## src/rtl/fifo_vector_packer_if.sv

```systemverilog
// Packer-side bundle: FIFO read port, start control and packed vector output.
// master = packer, slave = FIFO/controller/downstream environment.
interface fifo_vector_packer_if #(
    parameter int DATA_WIDTH  = 16,
    parameter int NUM_PIXELS  = 64,
    parameter int COUNT_WIDTH = 7
);
    logic                             start;
    logic                             fifo_empty;
    logic                             fifo_rd_en;
    logic [DATA_WIDTH-1:0]            fifo_rd_data;
    logic                             fifo_rd_valid;
    logic [DATA_WIDTH*NUM_PIXELS-1:0] vector_out;
    logic                             vector_valid;
    logic                             vector_ready;
    logic                             busy;
    logic [COUNT_WIDTH:0]             pixel_count;

    modport master (
        input  start,
        input  fifo_empty,
        input  fifo_rd_data,
        input  fifo_rd_valid,
        input  vector_ready,
        output fifo_rd_en,
        output vector_out,
        output vector_valid,
        output busy,
        output pixel_count
    );

    modport slave (
        output start,
        output fifo_empty,
        output fifo_rd_data,
        output fifo_rd_valid,
        output vector_ready,
        input  fifo_rd_en,
        input  vector_out,
        input  vector_valid,
        input  busy,
        input  pixel_count
    );
endinterface

```

## src/rtl/fifo_vector_packer.sv

```systemverilog
// Drains NUM_PIXELS words from the pixel FIFO into one flat vector and
// holds it with valid/ready until the next layer accepts it.
module fifo_vector_packer #(
    parameter int DATA_WIDTH  = 16,
    parameter int NUM_PIXELS  = 64,
    parameter int COUNT_WIDTH = 7
) (
    input  logic                 clk,
    input  logic                 rst_n,
    fifo_vector_packer_if.master bus
);
    typedef enum logic [1:0] {
        S_IDLE    = 2'd0,
        S_COLLECT = 2'd1,
        S_DONE    = 2'd2
    } state_t;

    localparam logic [COUNT_WIDTH-1:0] LP_N    = COUNT_WIDTH'(NUM_PIXELS);
    localparam logic [COUNT_WIDTH-1:0] LP_LAST = COUNT_WIDTH'(NUM_PIXELS - 1);

    state_t                           r_state;
    logic [COUNT_WIDTH-1:0]           r_issue_cnt;
    logic [COUNT_WIDTH-1:0]           r_recv_cnt;
    logic                             r_valid;
    logic                             r_busy;
    logic [DATA_WIDTH*NUM_PIXELS-1:0] r_vec;

    logic w_rd_en;
    logic w_wr;
    logic w_last;

    // Reads stop once a full vector is issued; surplus stays in the FIFO.
    assign w_rd_en = (r_state == S_COLLECT) && !bus.fifo_empty
                     && (r_issue_cnt < LP_N);
    assign w_wr    = (r_state == S_COLLECT) && bus.fifo_rd_valid;
    assign w_last  = w_wr && (r_recv_cnt == LP_LAST);

    assign bus.fifo_rd_en   = w_rd_en;
    assign bus.vector_out   = r_vec;
    assign bus.vector_valid = r_valid;
    assign bus.busy         = r_busy;
    assign bus.pixel_count  = {1'b0, r_recv_cnt};

    // Control FSM: counters, registered valid and busy.
    always_ff @(posedge clk or negedge rst_n) begin
        if (!rst_n) begin
            r_state     <= S_IDLE;
            r_issue_cnt <= '0;
            r_recv_cnt  <= '0;
            r_valid     <= 1'b0;
            r_busy      <= 1'b0;
        end else begin
            unique case (r_state)
                S_IDLE: begin
                    if (bus.start) begin
                        r_state     <= S_COLLECT;
                        r_issue_cnt <= '0;
                        r_recv_cnt  <= '0;
                        r_busy      <= 1'b1;
                    end
                end
                S_COLLECT: begin
                    if (w_rd_en)
                        r_issue_cnt <= r_issue_cnt + 1'b1;
                    if (w_wr)
                        r_recv_cnt <= r_recv_cnt + 1'b1;
                    if (w_last) begin
                        r_state <= S_DONE;
                        r_valid <= 1'b1;
                    end
                end
                S_DONE: begin
                    if (bus.vector_ready) begin
                        r_state <= S_IDLE;
                        r_valid <= 1'b0;
                        r_busy  <= 1'b0;
                    end
                end
                default: r_state <= S_IDLE;
            endcase
        end
    end

    // Slot write: each returned word lands at slot recv_cnt.
    always_ff @(posedge clk or negedge rst_n) begin
        if (!rst_n) begin
            r_vec <= '0;
        end else if (w_wr) begin
            for (int i = 0; i < NUM_PIXELS; i++) begin
                if (r_recv_cnt == COUNT_WIDTH'(i))
                    r_vec[i*DATA_WIDTH +: DATA_WIDTH] <= bus.fifo_rd_data;
            end
        end
    end
endmodule

```

## src/flat_wrapper.sv

```systemverilog
// flat-port wrapper written by rule: the top's interface ports become plain ports
module fifo_vector_packer_flat 
#(
    parameter int DATA_WIDTH  = 16,
    parameter int NUM_PIXELS  = 64,
    parameter int COUNT_WIDTH = 7
)
  (clk, rst_n, bus_start, bus_fifo_empty, bus_fifo_rd_data, bus_fifo_rd_valid, bus_vector_ready, bus_fifo_rd_en, bus_vector_out, bus_vector_valid, bus_busy, bus_pixel_count);
  fifo_vector_packer_if #(.DATA_WIDTH(DATA_WIDTH), .NUM_PIXELS(NUM_PIXELS), .COUNT_WIDTH(COUNT_WIDTH)) bus_i ();
  input  logic clk;
  input  logic rst_n;
  input wire logic [$bits(bus_i.start)-1:0] bus_start;
  input wire logic [$bits(bus_i.fifo_empty)-1:0] bus_fifo_empty;
  input wire logic [$bits(bus_i.fifo_rd_data)-1:0] bus_fifo_rd_data;
  input wire logic [$bits(bus_i.fifo_rd_valid)-1:0] bus_fifo_rd_valid;
  input wire logic [$bits(bus_i.vector_ready)-1:0] bus_vector_ready;
  output wire logic [$bits(bus_i.fifo_rd_en)-1:0] bus_fifo_rd_en;
  output wire logic [$bits(bus_i.vector_out)-1:0] bus_vector_out;
  output wire logic [$bits(bus_i.vector_valid)-1:0] bus_vector_valid;
  output wire logic [$bits(bus_i.busy)-1:0] bus_busy;
  output wire logic [$bits(bus_i.pixel_count)-1:0] bus_pixel_count;
  assign bus_i.start = bus_start;
  assign bus_i.fifo_empty = bus_fifo_empty;
  assign bus_i.fifo_rd_data = bus_fifo_rd_data;
  assign bus_i.fifo_rd_valid = bus_fifo_rd_valid;
  assign bus_i.vector_ready = bus_vector_ready;
  assign bus_fifo_rd_en = bus_i.fifo_rd_en;
  assign bus_vector_out = bus_i.vector_out;
  assign bus_vector_valid = bus_i.vector_valid;
  assign bus_busy = bus_i.busy;
  assign bus_pixel_count = bus_i.pixel_count;
  fifo_vector_packer #(.DATA_WIDTH(DATA_WIDTH), .NUM_PIXELS(NUM_PIXELS), .COUNT_WIDTH(COUNT_WIDTH)) u_core (.clk(clk), .rst_n(rst_n), .bus(bus_i));
endmodule
```

## config.mk

```make
export PLATFORM = ihp-sg13g2
export DESIGN_NAME = fifo_vector_packer_flat
export DESIGN_NICKNAME = d
export VERILOG_FILES = /design/src/rtl/fifo_vector_packer_if.sv /design/src/rtl/fifo_vector_packer.sv /design/src/flat_wrapper.sv
export SDC_FILE = /design/constraint.sdc
export NUM_CORES = 1
export LEC_CHECK = 0
export BUFFER_PORTS_ARGS = -buffer_cell sg13g2_buf_2
export CAP_MARGIN = 20
export CORE_UTILIZATION = 45
export CTS_CLUSTER_DIAMETER = 80
export CTS_CLUSTER_SIZE = 6
export DETAILED_ROUTE_END_ITERATION = 8
export GPL_TIMING_DRIVEN = 0
export MAX_ROUTING_LAYER = Metal4
export PLACE_DENSITY = 0.7
export SETUP_SLACK_MARGIN = 0.3
export SYNTH_ARGS = -nofsm -noshare
export SYNTH_HDL_FRONTEND = slang
export SYNTH_SLANG_ARGS = --single-unit
```

## constraint.sdc

```tcl
create_clock -name clk -period 1.9 [get_ports clk]
set_input_delay 0.38 -clock clk [delete_from_list [all_inputs] [get_ports clk]]
set_output_delay 0.38 -clock clk [all_outputs]
set_load 0.05 [all_outputs]
```

==> results.toml, run 1 <==
[outcome]
status = "complete, but fails checks"
violations = "fanout limit"

[clocking]
cts_buffer_depth = 4
htree_levels = 5
clk_latency_ns = 0.43
cts.sinks = 1042
cts_made_buffers = 224
path_clk_slew_ns = 0.02
root_buffer = "buf_16"
holdBufCountCts = 0
cts_tree = "built"

[synthesis]
ys_types = 36
post-synth-top-count-cell = "dfrbpq_1"
synth_ff_type = "dfrbpq_1"
syn_nets = 2535
ys_seq_area_frac = 0.669
post_synth.cell_area_avg_sq_um = 30.4
yosysWarningCount = 1
synth_top_cell_by_area = "dfrbpq_1"
synth_area_leaders = "dfrbpq_1 (67%), mux2_1 (24%), buf_8 (3.0%), buf_16 (1.8%), buf_1 (0.97%)"
synthCells = 2513
synth_common_cells = "dfrbpq_1 (1042), mux2_1 (1000), buf_1 (102)"
synth_area_sq_um = 76300
ys_ff_latch = 1042
synth_top_area_share = 0.669

[worst_hold_path]
hp-class = "primary input to register"
holdPathStages = 2
whs_endpoint = "u_core.bus.vector_out[917]$_DFFE_PN0P_"
hp-start = "bus_fifo_rd_data[5]"

[die]
ios = 1057
dieArea_sq_um = 200000
initial_utilization = 0.454
fp-row-count = 108
taps = 0
die_height_um = 447
die_w_um = 447
coreArea_sq_um = 168000

[placement]
dp_hpwl_mm = 173
placed_cells = 3927
routabilityCongestion = 0.779
portBuffers = 1038

[sta]
finalHoldViolCount = 0
drv_fanout = 2
fin_skew_ns = 0.0108
slew_violations = 0
setup_viol = 0
clock.fmax_mhz = 582
tightestPinTransition_ns = 0.787
period_share = 0.904
slew_headroom = 0.686
rsz0062_at_grt = "yes"
fin_hold_ws_ns = 0.181
fin_crit_ns = 1.72

[power]
leakage_nw = 5130
share_comb_of_total_power = 0.254
power_frac_seq = 0.455
p_per_area_nw_per_um2 = 863
swShare = 0.284
clkPwrFrac = 0.291
vdd_drop_max_mv = 13.9
p_total_mw = 89.5
p_sw_mw = 25.4
internal_power_mw = 64.1

[global_route]
grt_overflow = 0
grt_pass1_wl_mm = 295
first_global_vias = 29500
grtUsageTotal = 0.189
grt_max_degree = 17
antenna_found_initial = 5

[route]
remaining_drc_errors = 0
drt-total-wl_mm = 222
ant_nets = 0
drt_first_pass_iters = 5
vias_per_cell = 6.35
vias = 28000
wl_per_cell_um = 50.4
drtIter0Drc = 1694

[cells_and_area]
syn_to_final_growth_pct = 35.8
finalNetCount = 4406
finalCoreUtilization = 0.617
layout-drive-gt1-share = 0.380
final_cells = 4402
n_fill_cell = 7414

[worst_setup_path]
cp_data_arrival_time_ns = 2.01
cp-start-kind = "register"
reg2reg_from = "u_core.r_state[0]$_DFFE_PN0P_"
rr_worst_depth = 20
critical_path_class = "register to register"
worstPathRequired_ns = 2.20
r2r_end = "u_core.r_issue_cnt[4]$_DFFE_PN0P_"
cp-end-kind = "register"
cp_max_fo = 3
r2r_slack_ns = 0.18

[job]
max_cap_violations = 0
## per-layer routing
layer	wire [um]	share of wire	up-vias	track usage
Metal5	0	0	-	-
Metal4	4920	0.022	0	0.00242
Metal3	108000	0.49	505	0.241
Metal2	109000	0.49	14100	0.311
Metal1	-	-	13400	-
## worst max-delay path, cell delays in order (launching register included)
cell and delay (ns):
dfrbpq_2 0.20, buf_16 0.08, buf_16 0.06, nor2b_2 0.10
buf_8 0.08, buf_16 0.06, nand2_2 0.04, buf_1 0.07
buf_1 0.06, buf_1 0.06, buf_1 0.06, buf_1 0.06
buf_1 0.06, buf_1 0.06, buf_1 0.07, buf_1 0.07
buf_1 0.06, buf_1 0.06, buf_2 0.09, a22oi_1 0.10
o21ai_1 0.08
## stage by stage
step           cell area, sq um  TNS (ns)  setup slack (ns)
2_1_floorplan             76300         0             0.551
6_report                 104000         0             0.182
5_1_grt                  104000         0             0.118
3_5_place_dp              88500    -85.40            -0.639
3_3_place_gp              85700         -            -11.60
4_1_cts                  101000         0             0.227
## cells by family after synthesis
group,share of synthesized area
other cells,0.0000951
simple gates,0.0176
buf+inv,0.0661
compound gates,0.00219
xor+xnor,0.000571
flops,0.669
mux,0.245
## layout by cell type, fill, tap and decap left out, types with 8 or more instances in the layout
| cell | n |
|---|---|
| buf_2 | 1056 |
| dfrbpq_1 | 1040 |
| mux2_1 | 1000 |
| buf_1 | 599 |
| buf_16 | 301 |
| buf_8 | 178 |
| nand2_2 | 34 |
| nor2_2 | 31 |
| mux2_2 | 26 |
| buf_4 | 22 |
| nor2_1 | 12 |
| o21ai_1 | 11 |
| nand2b_1 | 9 |
| nand3_1 | 9 |
| nand4_1 | 8 |
| inv_1 | 8 |
## cell type report
class | instances | area [sq um] | area share
Antenna cell | 1 | 5.44 | 0.0000525
Buffer | 272 | 5510 | 0.0532
Clock buffer | 239 | 10800 | 0.105
Clock inverter | 4 | 29.0 | 0.000280
Inverter | 9 | 54.4 | 0.000525
Multi-Input combinational cell | 1189 | 20400 | 0.197
Sequential cell | 1042 | 51100 | 0.493
Tie cell | 1 | 7.26 | 0.0000700
Timing Repair Buffer | 1645 | 15700 | 0.152
## flip-flops by register name, indices dropped and copies added (netlist names)
signal	flops
u_core.bus.busy	1
u_core.bus.vector_out	1024
u_core.bus.vector_valid	1
u_core.r_issue_cnt	7
u_core.r_recv_cnt	7
u_core.r_state	2
## power by group through the flow
stage | clock (mW) | sequential (mW) | combinational (mW)
3_3_place_gp | 0 | 42.0 | 21.6
3_5_place_dp | 0 | 40.7 | 22.1
5_1_grt | 26.8 | 41.1 | 23.5
4_1_cts | 25.9 | 40.6 | 22.4
2_1_floorplan | 0 | 50.0 | 4.68
6_report | 26.0 | 40.7 | 22.8
## what timing repair did
item	in CTS	in global routing
gates resized for setup	187	161
gates cloned	0	0
pin swaps	6	14
endpoints found under the setup margin	937	520
setup buffers	31	200
## how the worst max path moves through the flow
stage,end,depth (start not counted),startpoint
2_1_floorplan,u_core.bus.vector_out[197]$_DFFE_PN0P_,8,bus_fifo_rd_valid
3_3_place_gp,u_core.bus.vector_out[923]$_DFFE_PN0P_,1,rst_n
3_5_place_dp,u_core.bus.vector_out[1021]$_DFFE_PN0P_,13,u_core.r_state[0]$_DFFE_PN0P_
4_1_cts,bus_fifo_rd_en,8,u_core.r_state[0]$_DFFE_PN0P_
5_1_grt,u_core.r_issue_cnt[4]$_DFFE_PN0P_,20,u_core.r_state[0]$_DFFE_PN0P_
6_report,u_core.r_issue_cnt[4]$_DFFE_PN0P_,20,u_core.r_state[0]$_DFFE_PN0P_
Note: power is estimated with default switching activity, not from simulation.
==> run 2, diff against run 1 <==
ABC_AREA = 1   (was not set)
MAX_ROUTING_LAYER = not set   (was Metal4)
==> run 2 against run 1 <==
The flow still finishes with violations (fanout limit). Worst setup slack improved by 0.11 ns. Core utilization is 1.7 points lower. Synthesized cell count is 46% higher. Cell area decreased by 0.94%. Cell count increased by 25%. Sequential power fell by 8.8%. Via count rose by 29%. Die area up 1.8%. Hold slack gained 0.041 ns. Largest cell class unchanged. First-iteration DRC count increased by 60%. Clock power hardly changed.
==> results.toml, run 2 <==
[outcome]
status = "complete, but fails checks"
violations = "fanout limit"

[sta]
tightestPinTransition_ns = 0.555
period_share = 0.849
tns_ns = 0
slew_violations = 0
fin_crit_ns = 1.61
drv_fanout = 1
rsz0062_at_grt = "yes"
slew_headroom = 0.779
clock.fmax_mhz = 620
fin_ws_ns = 0.287
finalHoldViolCount = 0
setup_viol = 0
fin_skew_ns = 0.0104

[clocking]
cts_buffer_depth = 4
cts_tree = "built"
cts_made_buffers = 224
htree_levels = 5
path_clk_slew_ns = 0.02
cts.sinks = 1042
root_buffer = "buf_16"
holdBufCountCts = 0
clk_latency_ns = 0.43

[worst_setup_path]
worstPathRequired_ns = 2.13
cp_data_arrival_time_ns = 1.84
max_stage_delay_ns = 0.27
crit_buf_inv = 7
path_common_cell = "buf_1"
cp-start-kind = "primary input"
critical_path.top_delay_family = "buffers and inverters"
cp_max_fo = 8
crit_chain = "buf_2 > buf_2 > buf_1 > buf_1 > buf_1 > buf_1 > buf_1"
critical_path_class = "primary input to asynchronous set/reset pin"
cp-end-kind = "asynchronous set/reset pin"
slowest_stage = "buf_1"

[placement]
routabilityCongestion = 0.613
portBuffers = 1055
post-place-ws_ns = -0.342
placed_cells = 5223
dp_hpwl_mm = 203

[power]
p_per_area_nw_per_um2 = 767
vdd_drop_max_mv = 42.0
leakage_nw = 5230

[route]
wl_metal4_mm = 11.6
wl_per_cell_um = 47.0
ant_nets = 0
wl_metal2_mm = 121
wl_metal3_mm = 125
vias_per_cell = 6.54
drtIter0Drc = 2716
vias = 36000
remaining_drc_errors = 0
drt_first_pass_iters = 5
drt-total-wl_mm = 259

[die]
ios = 1057
taps = 0
dieArea_sq_um = 203000
die_height_um = 451
fp-row-count = 109
coreArea_sq_um = 171000
initial_utilization = 0.455
die_w_um = 451

[cells_and_area]
largest_reg_flops = 1024
layout_commonest_cell = "buf_2"
n_fill_cell = 8287
layout-drive-gt1-share = 0.330
finalNetCount = 5509
syn_to_final_growth_pct = 31.9
final_cell_mix = "buf_2 (1145), dfrbpq_1 (1040), o21ai_1 (1032)"
n_antenna_cell = 0
final_cells = 5504

[global_route]
grt_overflow = 0
grtUsageTotal = 0.158
grt_use_metal4 = 0.00715
grt-busiest-layer = "Metal2"
grt_pass1_wl_mm = 348
grt_max_degree = 17
grtUsagemetal2 = 0.354
first_global_vias = 36200
grt_use_metal3 = 0.275
antenna_found_initial = 0

[synthesis]
ys_seq_area_frac = 0.656
synth_common_cells = "dfrbpq_1 (1042), o21ai_1 (1032), nand2_1 (1006)"
ys_types = 24
yosysWarningCount = 1
synth_ff_type = "dfrbpq_1"
ys_ff_latch = 1042
synthCells = 3668
synth_area_leaders = "dfrbpq_1 (66%), o21ai_1 (12%), nand2_1 (9.4%), buf_16 (4.1%), buf_8 (3.7%)"
synth_top_area_share = 0.656
syn_nets = 3690
synth_area_sq_um = 77800
post_synth.cell_area_avg_sq_um = 21.2
post-synth-top-count-cell = "dfrbpq_1"
synth_top_cell_by_area = "dfrbpq_1"

[job]
max_cap_violations = 0

[worst_hold_path]
hp-class = "primary input to register"
## run 2: worst min-delay path: stages
cell and delay (ns):
buf_2 0.06, inv_1 0.06, nand3_1 0.06, nand2_1 0.05
## run 2: final timing paths
kind                                                       startpoint                                      end  slack, ns  depth (start not counted)
worst max-delay path                                            rst_n   u_core.bus.vector_out[291]$_DFFE_PN0P_       0.29                          7
min in group asynchronous                                       rst_n   u_core.bus.vector_out[703]$_DFFE_PN0P_       0.73                          3
worst max register to register       u_core.r_recv_cnt[2]$_DFFE_PN0P_   u_core.bus.vector_out[958]$_DFFE_PN0P_       0.34                          9
worst min-delay path                                 bus_vector_ready            u_core.r_state[1]$_DFFE_PN0P_       0.22                          4
max in group clk                                  bus_fifo_rd_data[9]  u_core.bus.vector_out[1017]$_DFFE_PN0P_       0.30                          7
worst min register to register  u_core.bus.vector_out[56]$_DFFE_PN0P_    u_core.bus.vector_out[56]$_DFFE_PN0P_       0.28                          2
## run 2: report_power, final
| group | switching [mW] | internal, mW |
|---|---|---|
| clock | 7.83 | 18.3 |
| combinational | 11.5 | 4.03 |
| sequential | 1.61 | 35.5 |
## run 2: logic make-up after synthesis
family                 after synthesis  synth area share
other                                1         0.0000933
DFF                               1042             0.656
and+or+nand+nor                   1159             0.115
buffers and inverters              422             0.107
AOI/OAI and AO/OA                 1044             0.122
## run 2: layout make-up
type / instances / area (sq um) / share of cell area
flip-flops and latches: 1042 / 51100 / 0.497
multi-input cells: 2203 / 18400 / 0.179
repair buffers: 1593 / 14000 / 0.136
clock buffers: 239 / 10800 / 0.106
plain buffers: 384 / 8150 / 0.0794
inverters: 38 / 229 / 0.00223
clock inverters: 4 / 29.0 / 0.000283
tie cells: 1 / 7.26 / 0.0000707
## run 2: metrics by stage
step / total power [mW] / util / cell area, sq um / hold WS [ns]
2_1_floorplan: 46.3 / - / 77800 / 0.262
3_3_place_gp: 53.1 / 0.511 / 87400 / 0.271
3_5_place_dp: 52.4 / 0.532 / 91000 / 0.278
4_1_cts: 78.4 / 0.598 / 102000 / 0.111
5_1_grt: 80.3 / 0.600 / 103000 / 0.133
6_report: 78.7 / 0.600 / 103000 / 0.222
## run 2: what timing repair did
| action | in CTS | in global routing |
|---|---|---|
| gates cloned | 0 | 0 |
| pin swaps | 9 | 12 |
| setup buffers | 18 | 20 |
| endpoints found under the setup margin | 660 | 643 |
| resized for setup | 66 | 36 |
## run 2: routing by layer
layer   part of all wire  vias up
Metal1                 -    16600
Metal5            0.0038        -
Metal3              0.48     1348
Metal2              0.47    18000
Metal4             0.045       42
==> run 3, diff against run 2 <==
ABC_AREA = 0   (was 1)
PLACE_DENSITY = 0.73   (was 0.7)
clock period = 1.4 ns   (was 1.9 ns; I/O delays follow)
==> run 3 against run 2 <==
The run ends with fanout limit, setup timing unresolved. Via count down 21%. Register-to-register slack worse by 0.61 ns. Cell area increased by 6.3%. Clock power grew 37%. Critical endpoint is now u_core.r_issue_cnt[4]$_DFFE_PN0P_. Largest power group unchanged.
==> results.toml, run 3 (same netlist as run 1, synthesis figures left out) <==
[global_route]
grtUsageTotal = 0.140
grt_use_metal3 = 0.240
first_global_vias = 30200
grt_use_metal4 = 0.00653
grt_max_degree = 17
grt_pass1_wl_mm = 302
grt_overflow = 0
antenna_found_initial = 2
grtUsagemetal2 = 0.318
grt-busiest-layer = "Metal2"

[job]
max_cap_violations = 0

[sta]
fin_ws_ns = -0.271
tightestPinTransition_ns = 0.709
slew_violations = 0
drv_fanout = 1
slew_headroom = 0.717
fin_crit_ns = 1.67
fin_skew_ns = 0.0138
setup_viol = 1108
tns_ns = -144.63
rsz0062_at_grt = "yes"
fin_hold_ws_ns = 0.0817
finalHoldViolCount = 0
clock.fmax_mhz = 599
period_share = 1.19

[route]
ant_nets = 0
remaining_drc_errors = 0
wl_per_cell_um = 50.7
drtIter0Drc = 1691
vias_per_cell = 6.44
drt_first_pass_iters = 5
drt-total-wl_mm = 224
vias = 28500

[cells_and_area]
layout-drive-gt1-share = 0.413
finalNetCount = 4416
final_cell_mix = "buf_2 (1058), dfrbpq_1 (1033), mux2_1 (1000)"
final_cells = 4421
finalCoreUtilization = 0.650
largest_reg_flops = 1024
syn_to_final_growth_pct = 43.0
n_antenna_cell = 0
fin_area_sq_um = 109000
layout_commonest_cell = "buf_2"

[worst_setup_path]
critical_path_class = "register to register"
cp-start-kind = "register"
cp_data_arrival_time_ns = 1.97
crit_chain = "buf_16 > buf_16 > buf_8 > nor2b_2 > buf_8 > buf_16 > nand2_2 > buf_1 > buf_1 > buf_2 > buf_8 > buf_8 > buf_8 > buf_1 > buf_1 > buf_1 > buf_2 > a22oi_1 > o21ai_1"
max_stage_delay_ns = 0.19
reg2reg_from = "u_core.r_state[1]$_DFFE_PN0P_"
slowest_stage = "dfrbpq_2"
critical_path.top_delay_family = "buffers and inverters"
worstPathRequired_ns = 1.70
crit_buf_inv = 15
cp-end-kind = "register"
cp_max_fo = 6
cp-startpoint = "u_core.r_state[1]$_DFFE_PN0P_"

[power]
vdd_drop_max_mv = 18.1
p_total_mw = 123
p_per_area_nw_per_um2 = 1130
leakage_nw = 4990

[placement]
post-place-ws_ns = -1.01
placed_area_sq_um = 89800
placed_cells = 3927
dp_hpwl_mm = 168
routabilityCongestion = 0.620
portBuffers = 1038

[clocking]
cts.sinks = 1042
cts_buffer_depth = 4
clk_latency_ns = 0.42
cts_made_buffers = 225
htree_levels = 5
root_buffer = "buf_16"
cts_tree = "built"
path_clk_slew_ns = 0.02

[die]
die_height_um = 447
taps = 0
die_w_um = 447
coreArea_sq_um = 168000
fp-row-count = 108
initial_utilization = 0.454
dieArea_sq_um = 200000
ios = 1057

[worst_hold_path]
hp-start = "bus_fifo_rd_data[5]"
hp-class = "primary input to register"

[outcome]
violations = "fanout limit, setup timing"
status = "complete, but fails checks"
-- run 3: path summary, 6_finish.rpt --
check	endpoint	slack, ns	cells past startpoint
min	u_core.bus.vector_out[917]$_DFFE_PN0P_	0.08	2
min reg2reg	u_core.r_recv_cnt[6]$_DFFE_PN0P_	0.31	1
max in group asynchronous	u_core.bus.vector_out[546]$_DFFE_PN0P_	-0.17	7
min in group asynchronous	u_core.bus.vector_out[920]$_DFFE_PN0P_	0.66	3
max reg2reg	u_core.r_issue_cnt[4]$_DFFE_PN0P_	-0.27	19
max	u_core.r_issue_cnt[4]$_DFFE_PN0P_	-0.27	19
-- run 3: timing repair --
| item | in CTS | in global routing |
|---|---|---|
| endpoints found under the hold margin | 1 | 3 |
| pin swaps | 25 | 14 |
| gates resized for setup | 413 | 133 |
| hold buffers | 1 | 2 |
| setup endpoints to repair | 2954 | 2678 |
| setup buffers | 180 | 57 |
-- run 3: layout make-up --
cell class	count	area, sq um
fillers	6835	58800
flip-flops and latches	1042	51100
multi-input cells	1189	20400
repair buffers	1654	20300
clock buffers	251	11100
plain buffers	272	6250
inverters	9	56.2
clock inverters	3	20.0
tie cells	1	7.26
-- run 3: where the power goes --
| group | switching (mW) | total, mW | internal (mW) |
|---|---|---|---|
| logic | 20.9 | 31.9 | 11.0 |
| registers | 3.32 | 55.4 | 52.1 |
| clock network | 10.6 | 35.8 | 25.2 |
| total | 34.9 | 123 | 88.3 |
-- run 3: metal layers --
metal | vias up | part of all wire | wire length (um)
Metal5 | - | 0.00081 | 181
Metal4 | 8 | 0.030 | 6800
Metal2 | 14400 | 0.49 | 111000
Metal3 | 649 | 0.48 | 107000
Metal1 | 13400 | - | -
